This design was run with a modified .lib file in place of the original IHP SG13G2 PDK's. Gate delays, capacitances and power were changed (see the excerpt below), so these are not the results of the original IHP SG13G2. The PDK's .lef, .gds and wire RC files are unchanged.

[config.mk]
export PLATFORM = ihp-sg13g2
export DESIGN_NAME = pa_dcache_inv_arb
export DESIGN_NICKNAME = d
export VERILOG_FILES = /design/src/rtl/pa_dcache_inv_arb.sv
export SDC_FILE = /design/constraint.sdc
export NUM_CORES = 1
export LEC_CHECK = 0
export BUFFER_PORTS_ARGS = -buffer_cell sg13g2_buf_1
export CORE_MARGIN = 18
export CORE_UTILIZATION = 45
export DETAILED_ROUTE_END_ITERATION = 16
export GPL_ROUTABILITY_DRIVEN = 1
export LIB_FILES = /design/modified/sg13g2_stdcell_typ_1p20V_25C.lib
export PLACE_DENSITY = 0.87
export SLEW_MARGIN = 30
export SYNTH_ARGS = -nofsm -noshare
export SYNTH_HDL_FRONTEND = slang
export SYNTH_SLANG_ARGS = --single-unit
[constraint.sdc]
create_clock -name forever_cpuclk -period 2.49 [get_ports forever_cpuclk]
set_clock_uncertainty 0.2 [all_clocks]
set_input_delay 0.1245 -clock forever_cpuclk [delete_from_list [all_inputs] [get_ports forever_cpuclk]]
set_output_delay 0.1245 -clock forever_cpuclk [all_outputs]
set_load 0.03 [all_outputs]
[src/rtl/pa_dcache_inv_arb.sv]
`default_nettype none
// ============================================================================
// Module   : pa_dcache_inv_arb
// Brief    : Arbitrates dcache tag/dirty array ports between the LSU pipeline
//            and a whole-cache invalidate walk that zeroes every index.
// Revision : 1.0
// ============================================================================
module pa_dcache_inv_arb #(
    parameter int INV_IDX_MAX = 1023
) (
    input  logic        forever_cpuclk,
    input  logic        cpurst,
    input  logic        cp0_lsu_dcache_inv_req,
    output logic        lsu_dcache_inv_busy,
    output logic        lsu_dcache_inv_done,
    input  logic        pipe_req,
    output logic        pipe_gnt,
    input  logic [9:0]  pipe_idx,
    input  logic [1:0]  pipe_tag_wen,
    input  logic [22:0] pipe_tag_din,
    input  logic [2:0]  pipe_dirty_wen,
    input  logic [2:0]  pipe_dirty_din,
    output logic        dcache_tag_cen,
    output logic [1:0]  dcache_tag_wen,
    output logic [22:0] dcache_tag_din,
    output logic [9:0]  dcache_tag_idx,
    output logic        dcache_dirty_cen,
    output logic [2:0]  dcache_dirty_wen,
    output logic [2:0]  dcache_dirty_din,
    output logic [9:0]  dcache_dirty_idx
);

    localparam logic [1:0] c_s_idle  = 2'd0;
    localparam logic [1:0] c_s_inv   = 2'd1;
    localparam logic [1:0] c_s_done  = 2'd2;
    localparam logic [9:0] c_idx_max = 10'(INV_IDX_MAX);

    logic [1:0] r_state;
    logic [9:0] r_inv_cnt;

    // The counter stops at the last index; DONE is entered instead of wrapping.
    always_ff @(posedge forever_cpuclk) begin
        if (cpurst) begin
            r_state   <= c_s_idle;
            r_inv_cnt <= 10'd0;
        end else begin
            case (r_state)
                c_s_idle: begin
                    if (cp0_lsu_dcache_inv_req) begin
                        r_state   <= c_s_inv;
                        r_inv_cnt <= 10'd0;
                    end
                end
                c_s_inv: begin
                    if (r_inv_cnt == c_idx_max) begin
                        r_state <= c_s_done;
                    end else begin
                        r_inv_cnt <= r_inv_cnt + 10'd1;
                    end
                end
                c_s_done: begin
                    r_state <= c_s_idle;
                end
                default: begin
                    r_state <= c_s_idle;
                end
            endcase
        end
    end

    // Array ports idle by default; reset overrides everything combinationally.
    always_comb begin
        pipe_gnt            = 1'b0;
        lsu_dcache_inv_busy = 1'b0;
        lsu_dcache_inv_done = 1'b0;
        dcache_tag_cen      = 1'b1;
        dcache_tag_wen      = 2'b11;
        dcache_tag_din      = 23'd0;
        dcache_tag_idx      = 10'd0;
        dcache_dirty_cen    = 1'b1;
        dcache_dirty_wen    = 3'b111;
        dcache_dirty_din    = 3'd0;
        dcache_dirty_idx    = 10'd0;
        if (!cpurst) begin
            case (r_state)
                c_s_idle: begin
                    pipe_gnt = pipe_req;
                    if (pipe_req) begin
                        dcache_tag_cen   = 1'b0;
                        dcache_tag_wen   = pipe_tag_wen;
                        dcache_tag_din   = pipe_tag_din;
                        dcache_tag_idx   = pipe_idx;
                        dcache_dirty_cen = 1'b0;
                        dcache_dirty_wen = pipe_dirty_wen;
                        dcache_dirty_din = pipe_dirty_din;
                        dcache_dirty_idx = pipe_idx;
                    end
                end
                c_s_inv: begin
                    lsu_dcache_inv_busy = 1'b1;
                    dcache_tag_cen      = 1'b0;
                    dcache_tag_wen      = 2'b00;
                    dcache_tag_idx      = r_inv_cnt;
                    dcache_dirty_cen    = 1'b0;
                    dcache_dirty_wen    = 3'b000;
                    dcache_dirty_idx    = r_inv_cnt;
                end
                c_s_done: begin
                    lsu_dcache_inv_busy = 1'b1;
                    lsu_dcache_inv_done = 1'b1;
                end
                default: begin
                    lsu_dcache_inv_busy = 1'b0;
                end
            endcase
        end
    end

endmodule
`default_nettype wire

[ihp-sg13g2_excerpts/config.mk]
# Some lines of ihp-sg13g2/config.mk
# A value set with ?= is a default, which the design's own settings replace.
export DONT_USE_CELLS += \
sg13g2_lgcp_1 \
sg13g2_sighold \
sg13g2_slgcp_1 \
sg13g2_dfrbp_2
export MIN_ROUTING_LAYER    ?= Metal2
export MAX_ROUTING_LAYER    ?= Metal5
[ihp-sg13g2_excerpts/tech.lef]
# Some lines of ihp-sg13g2/lef/sg13g2_tech.lef
LAYER Metal1
  TYPE ROUTING ;
  DIRECTION HORIZONTAL ;
  PITCH 0.42 ;
  WIDTH 0.16 ;
END Metal1
LAYER Metal2
  TYPE ROUTING ;
  DIRECTION VERTICAL ;
  PITCH 0.48 ;
  WIDTH 0.20 ;
END Metal2
LAYER Metal3
  TYPE ROUTING ;
  DIRECTION HORIZONTAL ;
  PITCH 0.42 ;
  WIDTH 0.20 ;
END Metal3
LAYER Metal4
  TYPE ROUTING ;
  DIRECTION VERTICAL ;
  PITCH 0.48 ;
  WIDTH 0.20 ;
END Metal4
LAYER Metal5
  TYPE ROUTING ;
  DIRECTION HORIZONTAL ;
  PITCH 0.42 ;
  WIDTH 0.20 ;
END Metal5
# Some lines of ihp-sg13g2/lef/sg13g2_stdcell.lef
SITE CoreSite
  CLASS CORE ;
  SIZE 0.48 BY 3.78 ;
END CoreSite
[ihp-sg13g2_excerpts/setRC.tcl]
# Some lines of ihp-sg13g2/setRC.tcl
# Resistance in kohm and capacitance in pF, per um of wire. Final timing uses extracted values instead.
set_layer_rc -layer Metal2 -resistance 2.53519E-03 -capacitance 1.69121E-04
set_layer_rc -layer Metal3 -resistance 1.54329E-03 -capacitance 1.82832E-04
set_layer_rc -layer Metal4 -resistance 6.31424E-04 -capacitance 1.66454E-04
set_layer_rc -layer Metal5 -resistance 6.84051E-04 -capacitance 8.57431E-05
set_wire_rc -signal -resistance 2.07259E-03 -capacitance 1.73072E-04
set_wire_rc -clock -resistance 2.48603E-03 -capacitance 1.44812E-04
[ihp-sg13g2_excerpts/modified/cells.lib]
/* modified .lib (not the original values) */
/* An excerpt, not the whole library; the values are the modified ones that the flow read. Cells:
   for some kinds of gate, the type with the most total area after synthesis (run 1). It also covers
   part of the worst setup path after synthesis (run 1). Some of that path's arcs have their delay
   table, with only the index points near the path's slews and loads. Where several tables fit an
   arc's edges, the slowest sets its delay; tables that set no delay on this path are left out.
   Further tables are examples, with their first few index points only. Everything else is left out.
   */
/* /design/modified/sg13g2_stdcell_typ_1p20V_25C.lib (modified) */
library (sg13g2_stdcell_typ_1p20V_25C) {
  delay_model : table_lookup;
  capacitive_load_unit (1,pf);
  leakage_power_unit : "1pW";
  time_unit : "1ns";
  voltage_unit : "1V";
  nom_voltage : 1.2;
  power_lut_template (POWER_7x7ds1) {
    variable_1 : input_transition_time;
    variable_2 : total_output_net_capacitance;
  }
  lu_table_template (TIMING_DELAY_7x7ds1) {
    variable_1 : input_net_transition;
    variable_2 : total_output_net_capacitance;
  }
  power_lut_template (passive_POWER_7x1ds1) {
    variable_1 : input_transition_time;
  }
  cell (sg13g2_a22oi_1) {
    area : 10.8486;
    cell_leakage_power : 231.905;
    pin (Y) {
      direction : "output";
      function : "!((A1*A2)+(B1*B2))";
      timing () {
        related_pin : "B1";
        timing_sense : negative_unate;
        timing_type : combinational;
        when : "(A1 * !A2)";
        cell_fall (TIMING_DELAY_7x7ds1) {
          index_1 ("0.0186, 0.0966");
          index_2 ("0.001, 0.0234, 0.039");
          values ( \
            "0.0341819, 0.115295, 0.170905", \
            "0.0566143, 0.147704, 0.203962" \
          );
        }
      }
    }
    pin (A1) {
      direction : "input";
      capacitance : 0.0030105;
    }
    pin (A2) {
      direction : "input";
      capacitance : 0.00300282;
    }
    pin (B1) {
      direction : "input";
      capacitance : 0.00294673;
    }
    pin (B2) {
      direction : "input";
      capacitance : 0.00292493;
    }
  }
  cell (sg13g2_and2_1) {
    area : 9.072;
    cell_leakage_power : 133.482;
    pin (X) {
      direction : "output";
      function : "(A*B)";
      internal_power () {
        related_pin : "B";
        rise_power (POWER_7x7ds1) {
          index_1 ("0.0186, 0.0966");
          index_2 ("0.001, 0.0234");
          values ( \
            "0.00532401, 0.00559822", \
            "0.00515604, 0.00540151" \
          );
        }
      }
    }
    pin (A) {
      direction : "input";
      capacitance : 0.00251713;
    }
    pin (B) {
      direction : "input";
      capacitance : 0.00251076;
    }
  }
  cell (sg13g2_and3_1) {
    area : 12.7008;
    pin (X) {
      direction : "output";
      function : "(A*B*C)";
      timing () {
        related_pin : "B";
        timing_sense : positive_unate;
        timing_type : combinational;
        cell_rise (TIMING_DELAY_7x7ds1) {
          index_1 ("0.0186, 0.0966");
          index_2 ("0.001, 0.0234");
          values ( \
            "0.110997, 0.195521", \
            "0.145355, 0.230685" \
          );
        }
      }
    }
    pin (A) {
      direction : "input";
      capacitance : 0.00251036;
    }
    pin (B) {
      direction : "input";
      capacitance : 0.00248927;
    }
    pin (C) {
      direction : "input";
      capacitance : 0.00249726;
    }
  }
  cell (sg13g2_buf_1) {
    area : 7.2576;
    pin (X) {
      direction : "output";
      function : "A";
      timing () {
        related_pin : "A";
        timing_sense : positive_unate;
        timing_type : combinational;
        cell_rise (TIMING_DELAY_7x7ds1) {
          index_1 ("0.0966, 0.174");
          index_2 ("0.0234, 0.039");
          values ( \
            "0.176089, 0.227592", \
            "0.201519, 0.252925" \
          );
        }
      }
    }
    pin (A) {
      direction : "input";
      capacitance : 0.00178808;
    }
  }
  cell (sg13g2_buf_2) {
    area : 9.072;
    pin (X) {
      direction : "output";
      function : "A";
      timing () {
        related_pin : "A";
        timing_sense : positive_unate;
        timing_type : combinational;
        cell_rise (TIMING_DELAY_7x7ds1) {
          index_1 ("0.0186, 0.0966");
          index_2 ("0.001, 0.0468, 0.078");
          values ( \
            "0.0661606, 0.148918, 0.200561", \
            "0.11034, 0.194373, 0.245959" \
          );
        }
      }
    }
    pin (A) {
      direction : "input";
      capacitance : 0.00206922;
    }
  }
  cell (sg13g2_buf_4) {
    area : 14.5152;
    pin (X) {
      direction : "output";
      function : "A";
      timing () {
        related_pin : "A";
        timing_sense : positive_unate;
        timing_type : combinational;
        cell_fall (TIMING_DELAY_7x7ds1) {
          index_1 ("0.0186, 0.0966");
          index_2 ("0.001, 0.0936");
          values ( \
            "0.0736846, 0.149442", \
            "0.117817, 0.194765" \
          );
        }
      }
    }
    pin (A) {
      direction : "input";
      capacitance : 0.0029247;
    }
  }
  cell (sg13g2_buf_8) {
    area : 23.5872;
    cell_leakage_power : 616.494;
    pin (X) {
      direction : "output";
      function : "A";
      timing () {
        related_pin : "A";
        timing_sense : positive_unate;
        timing_type : combinational;
        cell_rise (TIMING_DELAY_7x7ds1) {
          index_1 ("0.0186, 0.0966");
          index_2 ("0.001, 0.1872, 0.312");
          values ( \
            "0.0659271, 0.151879, 0.203642", \
            "0.110541, 0.19788, 0.249467" \
          );
        }
      }
      internal_power () {
        related_pin : "A";
        rise_power (POWER_7x7ds1) {
          index_1 ("0.0186, 0.0966");
          index_2 ("0.001, 0.1872, 0.312");
          values ( \
            "0.0250961, 0.0279663, 0.0281115", \
            "0.0246017, 0.0265878, 0.0272745" \
          );
        }
      }
    }
    pin (A) {
      direction : "input";
      capacitance : 0.00676697;
    }
  }
  cell (sg13g2_dfrbpq_1) {
    area : 48.9888;
    cell_leakage_power : 638.145;
    pin (Q) {
      direction : "output";
      function : "IQ";
      timing () {
        related_pin : "CLK";
        timing_sense : non_unate;
        timing_type : rising_edge;
        cell_rise (TIMING_DELAY_7x7ds1) {
          index_1 ("0.0186, 0.0966, 0.174");
          index_2 ("0.001, 0.0234, 0.039");
          values ( \
            "0.179759, 0.254789, 0.304603", \
            "0.222965, 0.298657, 0.348604", \
            "0.252485, 0.328037, 0.377972" \
          );
        }
      }
    }
    pin (CLK) {
      direction : "input";
      capacitance : 0.00279738;
      internal_power () {
        rise_power (passive_POWER_7x1ds1) {
          index_1 ("0.0186, 0.0966");
          values ( \
            "0.0123724, 0.0119398" \
          );
        }
      }
    }
    pin (D) {
      direction : "input";
      capacitance : 0.00143382;
    }
    pin (RESET_B) {
      direction : "input";
      capacitance : 0.00513753;
    }
    ff (IQ,IQN) {
      clear : "RESET_B'";
      clocked_on : "CLK";
      next_state : "D";
    }
  }
  cell (sg13g2_inv_1) {
    area : 5.4432;
    cell_leakage_power : 54.8128;
    pin (Y) {
      direction : "output";
      function : "!(A)";
      timing () {
        related_pin : "A";
        timing_sense : negative_unate;
        timing_type : combinational;
        cell_rise (TIMING_DELAY_7x7ds1) {
          index_1 ("0.0186, 0.0966");
          index_2 ("0.001, 0.0234, 0.039");
          values ( \
            "0.0255002, 0.105272, 0.15889", \
            "0.0493934, 0.15795, 0.213704" \
          );
        }
      }
    }
    pin (A) {
      direction : "input";
      capacitance : 0.0030395;
    }
  }
  cell (sg13g2_mux2_1) {
    area : 18.144;
    cell_leakage_power : 238.949;
    pin (X) {
      direction : "output";
      function : "(!S*A0)+(S*A1)";
      timing () {
        related_pin : "A0";
        timing_sense : positive_unate;
        timing_type : combinational;
        cell_rise (TIMING_DELAY_7x7ds1) {
          index_1 ("0.0186, 0.0966");
          index_2 ("0.001, 0.0234");
          values ( \
            "0.0777625, 0.147273", \
            "0.112718, 0.182556" \
          );
        }
      }
    }
    pin (A0) {
      direction : "input";
      capacitance : 0.00222444;
    }
    pin (A1) {
      direction : "input";
      capacitance : 0.00230769;
    }
    pin (S) {
      direction : "input";
      capacitance : 0.00404025;
    }
  }
  cell (sg13g2_nand2_1) {
    area : 7.2576;
    cell_leakage_power : 106.432;
    pin (Y) {
      direction : "output";
      function : "!(A*B)";
      timing () {
        related_pin : "A";
        timing_sense : negative_unate;
        timing_type : combinational;
        cell_rise (TIMING_DELAY_7x7ds1) {
          index_1 ("0.0186, 0.0966");
          index_2 ("0.001, 0.0234, 0.039");
          values ( \
            "0.01772, 0.067751, 0.101475", \
            "0.0340904, 0.10102, 0.135947" \
          );
        }
      }
    }
    pin (A) {
      direction : "input";
      capacitance : 0.00265506;
    }
    pin (B) {
      direction : "input";
      capacitance : 0.00273987;
    }
  }
  cell (sg13g2_nor2_1) {
    area : 7.2576;
    cell_leakage_power : 121.898;
    pin (Y) {
      direction : "output";
      function : "!(A+B)";
      timing () {
        related_pin : "A";
        timing_sense : negative_unate;
        timing_type : combinational;
        cell_rise (TIMING_DELAY_7x7ds1) {
          index_1 ("0.0186, 0.0966");
          index_2 ("0.001, 0.0234");
          values ( \
            "0.0423674, 0.174646", \
            "0.0662667, 0.20608" \
          );
        }
      }
    }
    pin (A) {
      direction : "input";
      capacitance : 0.00337515;
    }
    pin (B) {
      direction : "input";
      capacitance : 0.00324016;
    }
  }
  cell (sg13g2_o21ai_1) {
    area : 9.072;
    cell_leakage_power : 119.042;
    pin (Y) {
      direction : "output";
      function : "!((A1+A2)*B1)";
      timing () {
        related_pin : "A1";
        timing_sense : negative_unate;
        timing_type : combinational;
        cell_rise (TIMING_DELAY_7x7ds1) {
          index_1 ("0.0186, 0.0966");
          index_2 ("0.001, 0.0234, 0.039");
          values ( \
            "0.062831, 0.210209, 0.311125", \
            "0.0896274, 0.24067, 0.341852" \
          );
        }
      }
    }
    pin (A1) {
      direction : "input";
      capacitance : 0.00293325;
    }
    pin (A2) {
      direction : "input";
      capacitance : 0.00290632;
    }
    pin (B1) {
      direction : "input";
      capacitance : 0.00279238;
    }
  }
  cell (sg13g2_or3_1) {
    area : 12.7008;
    cell_leakage_power : 173.131;
    pin (X) {
      direction : "output";
      function : "(A+B+C)";
      timing () {
        related_pin : "A";
        timing_sense : positive_unate;
        timing_type : combinational;
        cell_rise (TIMING_DELAY_7x7ds1) {
          index_1 ("0.0186, 0.0966");
          index_2 ("0.001, 0.0234");
          values ( \
            "0.0509996, 0.104436", \
            "0.0832992, 0.137047" \
          );
        }
      }
    }
    pin (A) {
      direction : "input";
      capacitance : 0.00238669;
    }
    pin (B) {
      direction : "input";
      capacitance : 0.00232542;
    }
    pin (C) {
      direction : "input";
      capacitance : 0.00221083;
    }
  }
  cell (sg13g2_tiehi) {
    area : 7.2576;
    cell_leakage_power : 85.3572;
    pin (L_HI) {
      direction : "output";
      function : "1";
    }
  }
  cell (sg13g2_xor2_1) {
    area : 14.5152;
    cell_leakage_power : 223.629;
    pin (X) {
      direction : "output";
      function : "(A^B)";
      timing () {
        related_pin : "A";
        timing_sense : non_unate;
        timing_type : combinational;
        cell_rise (TIMING_DELAY_7x7ds1) {
          index_1 ("0.0186, 0.0966");
          index_2 ("0.001, 0.0234, 0.039");
          values ( \
            "0.0463937, 0.150627, 0.222016", \
            "0.0689983, 0.176776, 0.248397" \
          );
        }
      }
    }
    pin (A) {
      direction : "input";
      capacitance : 0.00505584;
    }
    pin (B) {
      direction : "input";
      capacitance : 0.00451934;
    }
  }
}
The following results are with the modified .lib, not the original.
# Word-level counts from Yosys, hierarchy flattened
# Cells that the tools add are included.
dict set report totals {
  reg_bits 12
  in_bits 45
  out_inout_bits 56
  elab_cells 44
}
dict set report op_classes {
  add_sub_neg 1
  eq_ne 6
  mux 30
  n_reduce_logical 5
}
# op count
set op_table {}
lappend op_table {{two-way mux 23 bit} 3}
lappend op_table {{two-way mux 10 bit} 4}
lappend op_table {{one-hot mux 10 bit (2 select lines)} 2}
lappend op_table {{two-way mux 3 bit} 5}
lappend op_table {{adder 10 x 1 -> 10 bit, second input constant} 1}
lappend op_table {{equality test 10 bit, second input constant} 1}
lappend op_table {{two-way mux 1 bit} 8}
lappend op_table {{two-way mux 2 bit} 4}
lappend op_table {{one-hot mux 2 bit (2 select lines)} 2}
lappend op_table {{inequality test 2 bit, second input constant} 3}
lappend op_table {{one-hot mux 3 bit (2 select lines)} 1}
lappend op_table {{AND reduction 3 bit} 1}
lappend op_table {{equality test 2 x 1 -> 1 bit, second input constant} 1}
lappend op_table {{equality test 2 bit, second input constant} 1}
lappend op_table {{zero test 2 bit} 1}
lappend op_table {{one-hot mux 1 bit (2 select lines)} 1}
lappend op_table {{AND reduction 2 bit} 1}
lappend op_table {{nonzero test 2 bit} 1}
lappend op_table {{OR reduction 2 bit} 1}

# Depth between registers and ports, before layout
# Gate-level depths: netlist (run 1).
dict set report depth {
  ltp_word 4
  mapped_depth 10
}

# Worst setup path after synthesis (run 1)
# Ideal clock, no wire load.
dict set report synth_path {
  path_kind {input-to-output}
  from {in cpurst}
  to {out dcache_tag_idx[6]}
  arrival_ns 1.263
  required_ns 2.166
  setup_slack_ns 0.902
  cell_stages 10
  path_cell_list {buf_4 -> inv_1 -> and3_1 -> buf_2 -> and2_1 -> buf_8 -> buf_8 -> a22oi_1 -> inv_1 -> buf_1}
}
dict set report synth_via {
  elab_chain_cells 1
}
# item line_no
set synth_rtl {}
lappend synth_rtl {{from (decl)} 12} ;# input logic cpurst,
lappend synth_rtl {{two-way mux 10 bit} --}
lappend synth_rtl {{to (decl)} 26} ;# output logic [9:0] dcache_tag_idx,
# No other way between the ends.

# Worst setup path in the final report (run 1)
dict set report layout_path {
  from {in cpurst}
  to {out dcache_dirty_idx[8]}
}
dict set report layout_via {
  elab_chain_cells 1
}
# item line_no
set layout_rtl {}
lappend layout_rtl {{two-way mux 10 bit} 84} ;# if (!cpurst) begin
lappend layout_rtl {{to (decl)} 30} ;# output logic [9:0] dcache_dirty_idx
# No other way between the ends.

# Use of the excerpt's cells after synthesis (run 1)
# cell count total_area_um2
set synth_cell_usage {}
lappend synth_cell_usage {dfrbpq_1 12 587.9}
lappend synth_cell_usage {and2_1 29 263.1}
lappend synth_cell_usage {buf_8 7 165.1}
lappend synth_cell_usage {a22oi_1 12 130.2}
lappend synth_cell_usage {inv_1 20 108.9}
lappend synth_cell_usage {buf_1 12 87.1}
lappend synth_cell_usage {nand2_1 9 65.3}
lappend synth_cell_usage {o21ai_1 7 63.5}
lappend synth_cell_usage {nor2_1 7 50.8}
lappend synth_cell_usage {and3_1 3 38.1}
lappend synth_cell_usage {mux2_1 1 18.1}
lappend synth_cell_usage {buf_4 1 14.5}
lappend synth_cell_usage {xor2_1 1 14.5}
lappend synth_cell_usage {or3_1 1 12.7}
lappend synth_cell_usage {buf_2 1 9.1}
lappend synth_cell_usage {tiehi 1 7.3}
lappend synth_cell_usage {{other types (11)} 36 370.1}
lappend synth_cell_usage {total 160 2006.3}

# Cell delays on the worst setup path before layout (run 1)
# Ideal clock, no wire load.
dict set report synth_launch {
  path_kind {input-to-output}
  port_arrival_ns 0.1245
}
# cell arc edges in_slew_ns output_load_pF cell_delay_ns
set synth_path_arcs {}
lappend synth_path_arcs {buf_4 {A -> X} {fall -> fall} 0.0000 0.0330 0.0893}
lappend synth_path_arcs {inv_1 {A -> Y} {fall -> rise} 0.0462 0.0106 0.0725}
lappend synth_path_arcs {and3_1 {B -> X} {rise -> rise} 0.0685 0.0021 0.1372}
lappend synth_path_arcs {buf_2 {A -> X} {rise -> rise} 0.0334 0.0179 0.1052}
lappend synth_path_arcs {and2_1 {B -> X} {rise -> rise} 0.0570 0.0069 0.1168}
lappend synth_path_arcs {buf_8 {A -> X} {rise -> rise} 0.0481 0.0422 0.1019}
lappend synth_path_arcs {buf_8 {A -> X} {rise -> rise} 0.0419 0.0272 0.0914}
lappend synth_path_arcs {a22oi_1 {B1 -> Y} {rise -> fall} 0.0331 0.0030 0.0457}
lappend synth_path_arcs {inv_1 {A -> Y} {fall -> rise} 0.0511 0.0318 0.1566}
lappend synth_path_arcs {buf_1 {A -> X} {rise -> rise} 0.1704 0.0300 0.2221}
dict set report synth_path_end {
  arrival_ns 1.2631
  required_ns 2.1655
  setup_slack_ns 0.9024
}

The following results are with the modified .lib, not the original.
==> reports/metrics.csv, run 1 <==
metric,value,unit
hold_viol,0,
synth-seq-cells,12,
synth_area_leaders,"dfrbpq_1 29%, and2_1 13%, buf_8 8.2%, a22oi_1 6.5%, inv_1 5.4%",
core,4260,um2
r2r_start,r_inv_cnt[0],
yosys.cell_types.count,27,
cts_tree,built,
synth_flop_cell,dfrbpq_1,
cpMostUsedCell,buf_1,
syn_avg_cell_area,12.5,um2
fin_nets,310,
drv_fanout,0,
num_rows,17,
vias,1310,
synth-seq-area-share,29.3,%
die_h,103,um
drt-vias-per-instance,4.98,
drive_above_1_share,1.90,%
n_antenna_cell,0,
setup.worst_path.end_class,primary output,
drt_wl_total,5870,um
drtAntennaViolNets,0,
drv_cap,0,
fin_area,2650,um2
fp.dieW,103,um
fmax,457,MHz
rsz0062_at_grt,false,
cts_setup_buffers,0,
peakVddDrop,2.19,mV
clk_pin_slew,0.09,ns
crit_start,cpurst,
globalplace.congestion,0.612,
fin_crit_sh,87.9,%
grt_usage,7.85,%
dieArea,10600,um2
port-buffer-count,100,
cts_hold_buf,2,
final_common_cell,buf_1,
worstHoldStart,r_inv_cnt[6],
critPathLaunchType,input pin,
cts_root_buffer,buf_2,
drtPass1Iterations,4,
synth_warnings,1,
crit_buf_inv,7,
syn_inst,160,
synth_area,2010,um2
crit_chain,"dlygate4sd3_1, buf_1, inv_1, and3_1, and2_1, buf_1, buf_1, a22oi_1, inv_1, buf_1",
dr.first_iter.drc_count,70,
cpPeakStageDelay,0.42,ns
cts_sinks,12,
status,"complete, no violations",
relSlewSlack,91.5,%
final_cell_mix,"108 x buf_1, 29 x and2_1, 20 x inv_1",
cts_max_level,1,
p_leak,149,nW
gr-total-overflow,0,
synth.largest_area_cell,dfrbpq_1,
grt_pass1_vias,1300,
crit_family,buffers and inverters,
worst_slew_pin_slew,0.214,ns
dpl-instance-area,2590,um2
ctsResizeCount,0,
totalNegativeSetupSlack,0,ns
nWellTaps,0,
clockBufferDepth,2,
finalMaxSlewViolations,0,
area_growth,32.3,%
powerDensity,177,nW/um2
initial_utilization,47.1,%
ios,101,
clock_latency,0.20,ns
hold_path.class,flip-flop to flip-flop,
critical_path_class,input pin to primary output,
grt_max_degree,9,
synth_top_area_share,29.3,%
drc,0,
crit_path_top_delay_cell,dlygate4sd3_1,
wl_per_cell,22.3,um
antenna_found_initial,0,
finalSetupViolCount,0,
required,2.17,ns
worstPathMaxFanout,8,
finalWorstPathRequiredPeriod,2.19,ns
grt_first_pass_wirelength,9110,um
hpwl,5140,um
worstPathArrival,1.86,ns
cts-buffers-inserted,3,
through the flow:
step	hold slack [ns]	total power [mW]	worst slack (ns)	util [%]	std cells
finish	0.188	0.470	0.302	62.4	263
global route	0.229	0.492	0.119	62.4	263
CTS	0.189	0.472	0.285	62.4	263
detailed placement	0.160	0.417	0.745	61.0	258
global placement	0.159	0.416	0.807	61.0	258
floorplan	0.0716	0.388	0.902	-	171
cell usage after synthesis, types with 2 or more instances:
cell type	n
and3_1	3
and4_1	2
and2_1	29
buf_8	7
inv_1	20
buf_1	12
a221oi_1	2
nor2b_1	4
nor2_1	7
a22oi_1	12
nand4_1	3
a21oi_1	12
dfrbpq_1	12
a21o_1	2
nand3_1	7
o21ai_1	7
nand2_1	9
power by group:
| part | switching (mW) | internal (mW) |
|---|---|---|
| Clock | 0.0419 | 0.0165 |
| Sequential | 0.00521 | 0.295 |
| Combinational | 0.0819 | 0.0300 |
| Total | 0.129 | 0.341 |
worst min-delay path: stages, from the launching register on:
cell	delay [ns]
dfrbpq_1	0.28
nand4_1	0.05
o21ai_1	0.04
kinds of logic (layout without fill, tap and decap cells):
family                    after synthesis  count (layout)  synth area share (%)
and+or+nand+nor                        69              69                  31.7
buffers and inverters                  41             133                  19.2
AOI/OAI and AO/OA                      35              35                  17.8
DFF                                    12              12                  29.3
other                                   1              12                 0.362
xor gates and xnor gates                1               1                 0.723
muxes                                   1               1                 0.904
layer usage:
layer   routed length (um)  track usage [%]  share of wire (%)
Metal3                3010             13.2                 51
Metal4                  60                0                1.0
Metal5                   0                0                  0
Metal2                2810             18.9                 48
area by class of cell:
| type | count | area [um2] |
|---|---|---|
| clock buffer | 3 | 27.2 |
| fill | 245 | 1600 |
| inverter | 20 | 109 |
| multi-input combinational | 106 | 1030 |
| sequential | 12 | 588 |
| tie | 12 | 87.1 |
| timing repair buffer | 110 | 816 |
state kept, by name, indices dropped and copies added, names as in the netlist:
name and count:
r_state 2, r_inv_cnt 10
final timing paths:
check                         to  slack (ns)  cells after the start
max reg2reg         r_inv_cnt[3]        0.94                      5
min reg2reg         r_inv_cnt[6]        0.19                      2
max          dcache_dirty_idx[8]        0.30                     10
min                 r_inv_cnt[6]        0.19                      2
Note: power is estimated with default switching activity, not from simulation.
==> inputs of run 2 (changes only) <==
--- a/config.mk
+++ b/config.mk
@@ -7,11 +7,11 @@
 export LEC_CHECK = 0
 export BUFFER_PORTS_ARGS = -buffer_cell sg13g2_buf_1
 export CORE_MARGIN = 18
-export CORE_UTILIZATION = 45
+export CORE_UTILIZATION = 42
 export DETAILED_ROUTE_END_ITERATION = 16
 export GPL_ROUTABILITY_DRIVEN = 1
 export LIB_FILES = /design/modified/sg13g2_stdcell_typ_1p20V_25C.lib
-export PLACE_DENSITY = 0.87
+export PLACE_DENSITY = 0.82
 export SLEW_MARGIN = 30
 export SYNTH_ARGS = -nofsm -noshare
 export SYNTH_HDL_FRONTEND = slang
==> constraint.sdc (replaced) <==
create_clock -name forever_cpuclk -period 2.5 [get_ports forever_cpuclk]
set_clock_uncertainty 0.2 [all_clocks]
set_input_delay 0.125 -clock forever_cpuclk [delete_from_list [all_inputs] [get_ports forever_cpuclk]]
set_output_delay 0.125 -clock forever_cpuclk [all_outputs]
set_load 0.03 [all_outputs]
The following results are with the modified .lib, not the original.
==> run 2 against run 1 <==
  * Utilization down 5.7 points
  * Global-route usage down 0.92 points
  * Final cell count unchanged
  * Flip-flop and latch count unchanged
  * Total power down 1.7%
  * Via count up 0.15%
  * Critical path type is now flip-flop to primary output
  * Critical endpoint is now dcache_tag_din[2]
  * Largest power group unchanged
  * Highest routed layer unchanged
==> reports/metrics.csv, run 2 (synthesis results as in run 1) <==
metric,value,unit,change
status,"complete, no violations",,
finalMaxSlewViolations,0,,unchanged
crit_path_top_delay_cell,dfrbpq_1,,
top_usage_layer,Metal2,,
fin_crit_sh,77.0,%,
clock_latency,0.19,ns,about the same
peakVddDrop,1.12,mV,-49%
route.metal3.wl,2790,um,-7.1%
core,4670,um2,+9.7%
worstPathArrival,1.60,ns,-0.26 ns
seq_power_share,64.7,%,+0.9 points
p_leak,185,nW,+24%
ctsResizeCount,0,,unchanged
power_switching,0.122,mW,-5.4%
grt_usage,6.93,%,-0.92 points
setup.worst_path.end_class,primary output,,
grt_first_pass_wirelength,8580,um,-5.8%
crit_chain,"inv_1, and3_1, and2_1, buf_1, buf_1, and2_1, buf_1",,
n_antenna_cell,0,,unchanged
port-buffer-count,100,,unchanged
largest_reg_flops,10,,unchanged
die_h,105,um,+2.3%
critPathLaunchType,flip-flop,,
cell_internal_pwr,0.340,mW,-0.32%
hpwl,5040,um,-1.9%
drc,0,,unchanged
total_power,0.462,mW,-1.7%
p_clk_share,11.5,%,-0.9 points
fp.dieW,105,um,+2.3%
grt_use_metal4,0.0897,%,+0.090 points
area_growth,31.8,%,
cts_max_level,1,,unchanged
drive_above_1_share,1.90,%,unchanged
totalNegativeSetupSlack,0,ns,unchanged
final_common_cell,buf_1,,
powerDensity,175,nW/um2,-1.4%
rsz0062_at_grt,false,,
cpPeakStageDelay,0.25,ns,-0.17 ns
cts_sinks,12,,unchanged
wl_per_cell,21.9,um,-2.1%
worst_slew_pin_slew,0.213,ns,-0.000484 ns
dr.first_iter.drc_count,62,,-11%
final_cell_mix,"109 x buf_1, 29 x and2_1, 20 x inv_1",,
crit_family,buffers and inverters,,
num_rows,18,,+1
metal2_length,2870,um,+2.3%
hold_viol,0,,unchanged
drt_wl_total,5750,um,-2.1%
use_metal3,10.9,%,-2.3 points
drtAntennaViolNets,0,,unchanged
relSlewSlack,91.5,%,about the same
grtUsagemetal2,17.5,%,-1.4 points
dieArea,11100,um2,+4.6%
cts_root_buffer,buf_2,,
fmax,520,MHz,
cts-buffers-inserted,3,,unchanged
cpMostUsedCell,buf_1,,
grt_pass1_vias,1249,,-3.9%
grt_max_degree,9,,unchanged
top_register,r_inv_cnt,,
antenna_found_initial,0,,unchanged
wl_metal4,85,um,+42%
drv_cap,0,,unchanged
gr-total-overflow,0,,unchanged
clockBufferDepth,2,,unchanged
comb_power_share,23.8,%,about the same
power_switching_share,26.4,%,-1.0 points
initial_utilization,43.0,%,-4.2 points
required,2.17,ns,about the same
critical_path_class,flip-flop to primary output,,
drv_fanout,0,,unchanged
cts_hold_buf,1,,-1
hold_path.class,input pin to flip-flop,,
clk_pin_slew,0.08,ns,about the same
globalplace.congestion,0.489,,-20%
ios,101,,unchanged
vias,1312,,+0.15%
drt-vias-per-instance,4.99,,+0.15%
crit_buf_inv,4,,-3
finalWorstPathRequiredPeriod,1.92,ns,
top_regs,"r_inv_cnt (10), r_state (2)",,
nWellTaps,0,,unchanged
cts_tree,built,,
cts_setup_buffers,0,,unchanged
worstPathMaxFanout,7,,-1
fin_nets,310,,unchanged
drtPass1Iterations,4,,unchanged
finalSetupViolCount,0,,unchanged
[run 2: changes by cell type in the layout (fill, tap and decap cells not counted), sizes merged]
cell	previous run	this run
dlygate4sd3	2	1
buf	111	112
[run 2: layout make-up]
cell class,instances,area [um2]
fill,291,2020
tie,12,87.1
sequential,12,588
multi-input combinational,106,1030
inverter,20,109
timing repair buffer,110,807
clock buffer,3,27.2
[run 2: power by group through the flow]
stage	registers (mW)	logic, mW	clock network (mW)
6_report	0.299	0.110	0.0530
5_1_grt	0.298	0.122	0.0641
4_1_cts	0.298	0.111	0.0569
3_5_place_dp	0.306	0.109	0
3_3_place_gp	0.305	0.108	0
2_1_floorplan	0.303	0.0833	0
[run 2: final timing paths]
kind | depth (start not counted) | to | startpoint | slack, ns
worst max-delay path | 7 | dcache_tag_din[2] | r_state[1] | 0.58
worst min register to register | 2 | r_inv_cnt[6] | r_inv_cnt[6] | 0.18
worst max register to register | 5 | r_inv_cnt[3] | r_inv_cnt[2] | 0.94
worst min-delay path | 4 | r_inv_cnt[6] | cpurst | 0.07
[run 2: metrics by stage]
| step | cells | setup slack (ns) | hold WS, ns | util [%] | instance area (um2) |
|---|---|---|---|---|---|
| CTS | 263 | 0.578 | 0.0537 | 56.6 | 2650 |
| global placement | 259 | 0.852 | 0.155 | 55.7 | 2600 |
| finish | 263 | 0.576 | 0.0715 | 56.6 | 2650 |
| detailed placement | 259 | 0.794 | 0.148 | 55.7 | 2600 |
| floorplan | 171 | 0.911 | 0.0721 | - | 2090 |
| global route | 263 | 0.392 | 0.0963 | 56.6 | 2650 |
[run 2: layer usage]
metal	vias up	part of all wire, %
Metal2	576	50
Metal4	0	1.5
Metal5	-	0
Metal1	721	-
Metal3	15	49
[run 2: worst reg2reg max path: stages, from the launching register on]
cell and delay [ns]:
dfrbpq_1 0.32, and4_2 0.28, and4_1 0.29, and4_1 0.23, a221oi_1 0.05, nor2_1 0.06
==> inputs of run 3 (changes only) <==
--- a/config.mk
+++ b/config.mk
@@ -5,9 +5,10 @@
 export SDC_FILE = /design/constraint.sdc
 export NUM_CORES = 1
 export LEC_CHECK = 0
+export ABC_AREA = 1
 export BUFFER_PORTS_ARGS = -buffer_cell sg13g2_buf_1
 export CORE_MARGIN = 18
-export CORE_UTILIZATION = 42
+export CORE_UTILIZATION = 41
 export DETAILED_ROUTE_END_ITERATION = 16
 export GPL_ROUTABILITY_DRIVEN = 1
 export LIB_FILES = /design/modified/sg13g2_stdcell_typ_1p20V_25C.lib
==> constraint.sdc (replaced) <==
create_clock -name forever_cpuclk -period 1.9 [get_ports forever_cpuclk]
set_clock_uncertainty 0.2 [all_clocks]
set_input_delay 0.095 -clock forever_cpuclk [delete_from_list [all_inputs] [get_ports forever_cpuclk]]
set_output_delay 0.095 -clock forever_cpuclk [all_outputs]
set_load 0.03 [all_outputs]
The following results are with the modified .lib, not the original.
==> run 3 against run 2 <==
  * Sequential share of layout area increased by 0.14 points
  * Worst hold slack gained 0.0057 ns
  * Area after synthesis decreased by 7.0%
  * Critical path depth rose by 1
  * Register-to-register slack worse by 0.56 ns
  * Worst setup slack worse by 0.38 ns
  * Flip-flop and latch count unchanged
  * Sequential power rose by 29%
  * Die area shrank 3.1%
  * Clock-buffer cell count unchanged
  * Total power up 31%
  * Largest cell class unchanged
==> reports/metrics.csv, run 3 <==
metric,value,unit,change
status,"complete, no violations",,
synth_flop_cell,dfrbpq_1,,
gr-total-overflow,0,,unchanged
cts_setup_buffers,0,,unchanged
clockBufferDepth,2,,unchanged
synthMuxAreaShare,0,%,-0.90 points
required,1.60,ns,-0.57 ns
worstPathMaxFanout,7,,unchanged
relSlewSlack,90.4,%,-1.1 points
synth_top_area_share,31.5,%,+2.2 points
grt_max_degree,9,,unchanged
peakVddDrop,3.84,mV,+240%
yosysMostFrequentCell,nor2b_1,,
dr.first_iter.drc_count,93,,+50%
drv_cap,0,,unchanged
critical_path_class,flip-flop to primary output,,
globalplace.congestion,0.538,,+10%
clk_pin_slew,0.08,ns,about the same
fin_crit_sh,89.4,%,
cpMostUsedCell,buf_2,,
yosys.area_share.simple,37.3,%,+5.6 points
hold_path.class,input pin to flip-flop,,
num_rows,17,,-1
hpwl,5250,um,+4.1%
synth_area_leaders,"dfrbpq_1 31%, nor2b_1 13%, nand3_1 8.7%, nand2_1 7.4%, a21oi_1 5.3%",,
drv_fanout,0,,unchanged
syn_inst,158,,-1.3%
crit_start,r_state[1],,
totalNegativeSetupSlack,0,ns,unchanged
cts_tree,built,,
synth-seq-area-share,31.5,%,+2.2 points
crit_chain,"inv_1, nand3_1, nor2_2, inv_1, buf_2, buf_2, nor2b_1, buf_2",,
yosys.cell_types.count,23,,-15%
worst_slew_pin_slew,0.242,ns,+0.0286 ns
worstPathArrival,1.40,ns,-0.20 ns
drive_above_1_share,7.55,%,+5.6 points
crit_family,buffers and inverters,,
grt_first_pass_wirelength,8680,um,+1.1%
worstHoldStart,cp0_lsu_dcache_inv_req,,
seq_area,588,um2,unchanged
syn_avg_cell_area,11.8,um2,-5.8%
fin_nets,312,,+0.65%
ctsResizeCount,0,,unchanged
cts_root_buffer,buf_2,,
top_regs,"r_inv_cnt (10), r_state (2)",,
area_growth,40.8,%,
critPathLaunchType,flip-flop,,
clock_latency,0.20,ns,about the same
synth.largest_area_cell,dfrbpq_1,,
utilization,60.9,%,+4.2 points
finalMaxSlewViolations,0,,unchanged
largest_reg_flops,10,,unchanged
n_antenna_cell,0,,unchanged
port-buffer-count,100,,unchanged
drt_wl_total,5960,um,+3.6%
finalSetupViolCount,0,,unchanged
synth_area,1870,um2,-7.0%
multi_input_area,1010,um2,-2.1%
setup.worst_path.end_class,primary output,,
final_common_cell,buf_1,,
synth_compound_area_share,16.3,%,-1.5 points
holdWs,0.0772,ns,+0.00566 ns
ios,101,,unchanged
grt_pass1_vias,1270,,+1.7%
drtAntennaViolNets,0,,unchanged
synth-xor-area-share,0,%,-0.72 points
synth_comb_area_leader,simple AND/OR/NAND/NOR gates,,
drtPass1Iterations,4,,unchanged
ys_top_cells_by_count,"27 x nor2b_1, 19 x nand2_1, 18 x nand3_1",,
vias,1301,,-0.84%
drc,0,,unchanged
cts_hold_buf,0,,-1
drt-vias-per-instance,4.91,,-1.6%
initial_utilization,43.2,%,+0.27 points
crit_path_top_delay_cell,dfrbpq_1,,
cts-buffers-inserted,3,,unchanged
crit_buf_inv,5,,+1
finalWorstPathRequiredPeriod,1.70,ns,
die_h,103,um,-1.6%
dieArea,10700,um2,-3.1%
wl_per_cell,22.5,um,+2.8%
p_leak,152,nW,-18%
core,4320,um2,-7.5%
antenna_found_initial,0,,unchanged
rsz0062_at_grt,false,,
final_cell_mix,"105 x buf_1, 27 x nor2b_1, 19 x nand2_1",,
synth-seq-cells,12,,unchanged
fmax,589,MHz,
cts_max_level,1,,unchanged
nFillCells,279,,-4.1%
cts_sinks,12,,unchanged
powerDensity,230,nW/um2,+32%
synth_warnings,1,,unchanged
cpPeakStageDelay,0.25,ns,about the same
nWellTaps,0,,unchanged
hold_viol,0,,unchanged
grt_usage,7.36,%,+0.43 points
fp.dieW,103,um,-1.6%
top_register,r_inv_cnt,,
r2r_start,r_inv_cnt[2],,
## run 3: worst paths after layout
kind	end	slack, ns	depth (start not counted)
worst max-delay path	dcache_tag_din[3]	0.20	8
worst min-delay path	r_inv_cnt[0]	0.08	4
worst max register to register	r_inv_cnt[1]	0.38	8
worst min register to register	r_inv_cnt[9]	0.15	2
## run 3: metal layers
metal	GRT usage (%)	wire (um)	up-vias
Metal5	0	6	-
Metal4	0	57	2
Metal3	11.1	2500	9
Metal2	19.5	3400	579
Metal1	-	-	711
## run 3: kinds of logic after synthesis
kind of cell / count (synthesis)
AND/OR/NAND/NOR: 79
buffers and inverters: 36
AO/OA/AOI/OAI: 30
flip-flops: 12
other: 1
## run 3: final cells by class
type / instances / share of cell area (%)
Timing Repair Buffer: 111 / 31.1
Inverter: 18 / 4.00
Sequential cell: 12 / 22.4
Clock buffer: 3 / 1.04
Multi-Input combinational cell: 109 / 38.2
Tie cell: 12 / 3.31
## run 3: power breakdown
group | switching [mW] | internal [mW]
clock network | 0.0507 | 0.0215
logic | 0.106 | 0.0408
registers | 0.00267 | 0.383
## run 3: tightest hold or removal path, cell delays in order
cell,delay (ns)
buf_1,0.06
nand3_1,0.10
nand3_1,0.08
a21oi_1,0.06
## run 3: through the flow
step	area (um2)	worst slack, ns	power (mW)	instances
after floorplan	1950	0.338	0.497	169
after global placement	2590	0.364	0.538	262
after CTS	2610	0.0333	0.605	265
after global routing	2630	0.0357	0.627	265
after detailed placement	2590	0.282	0.539	262
final	2630	0.201	0.605	265
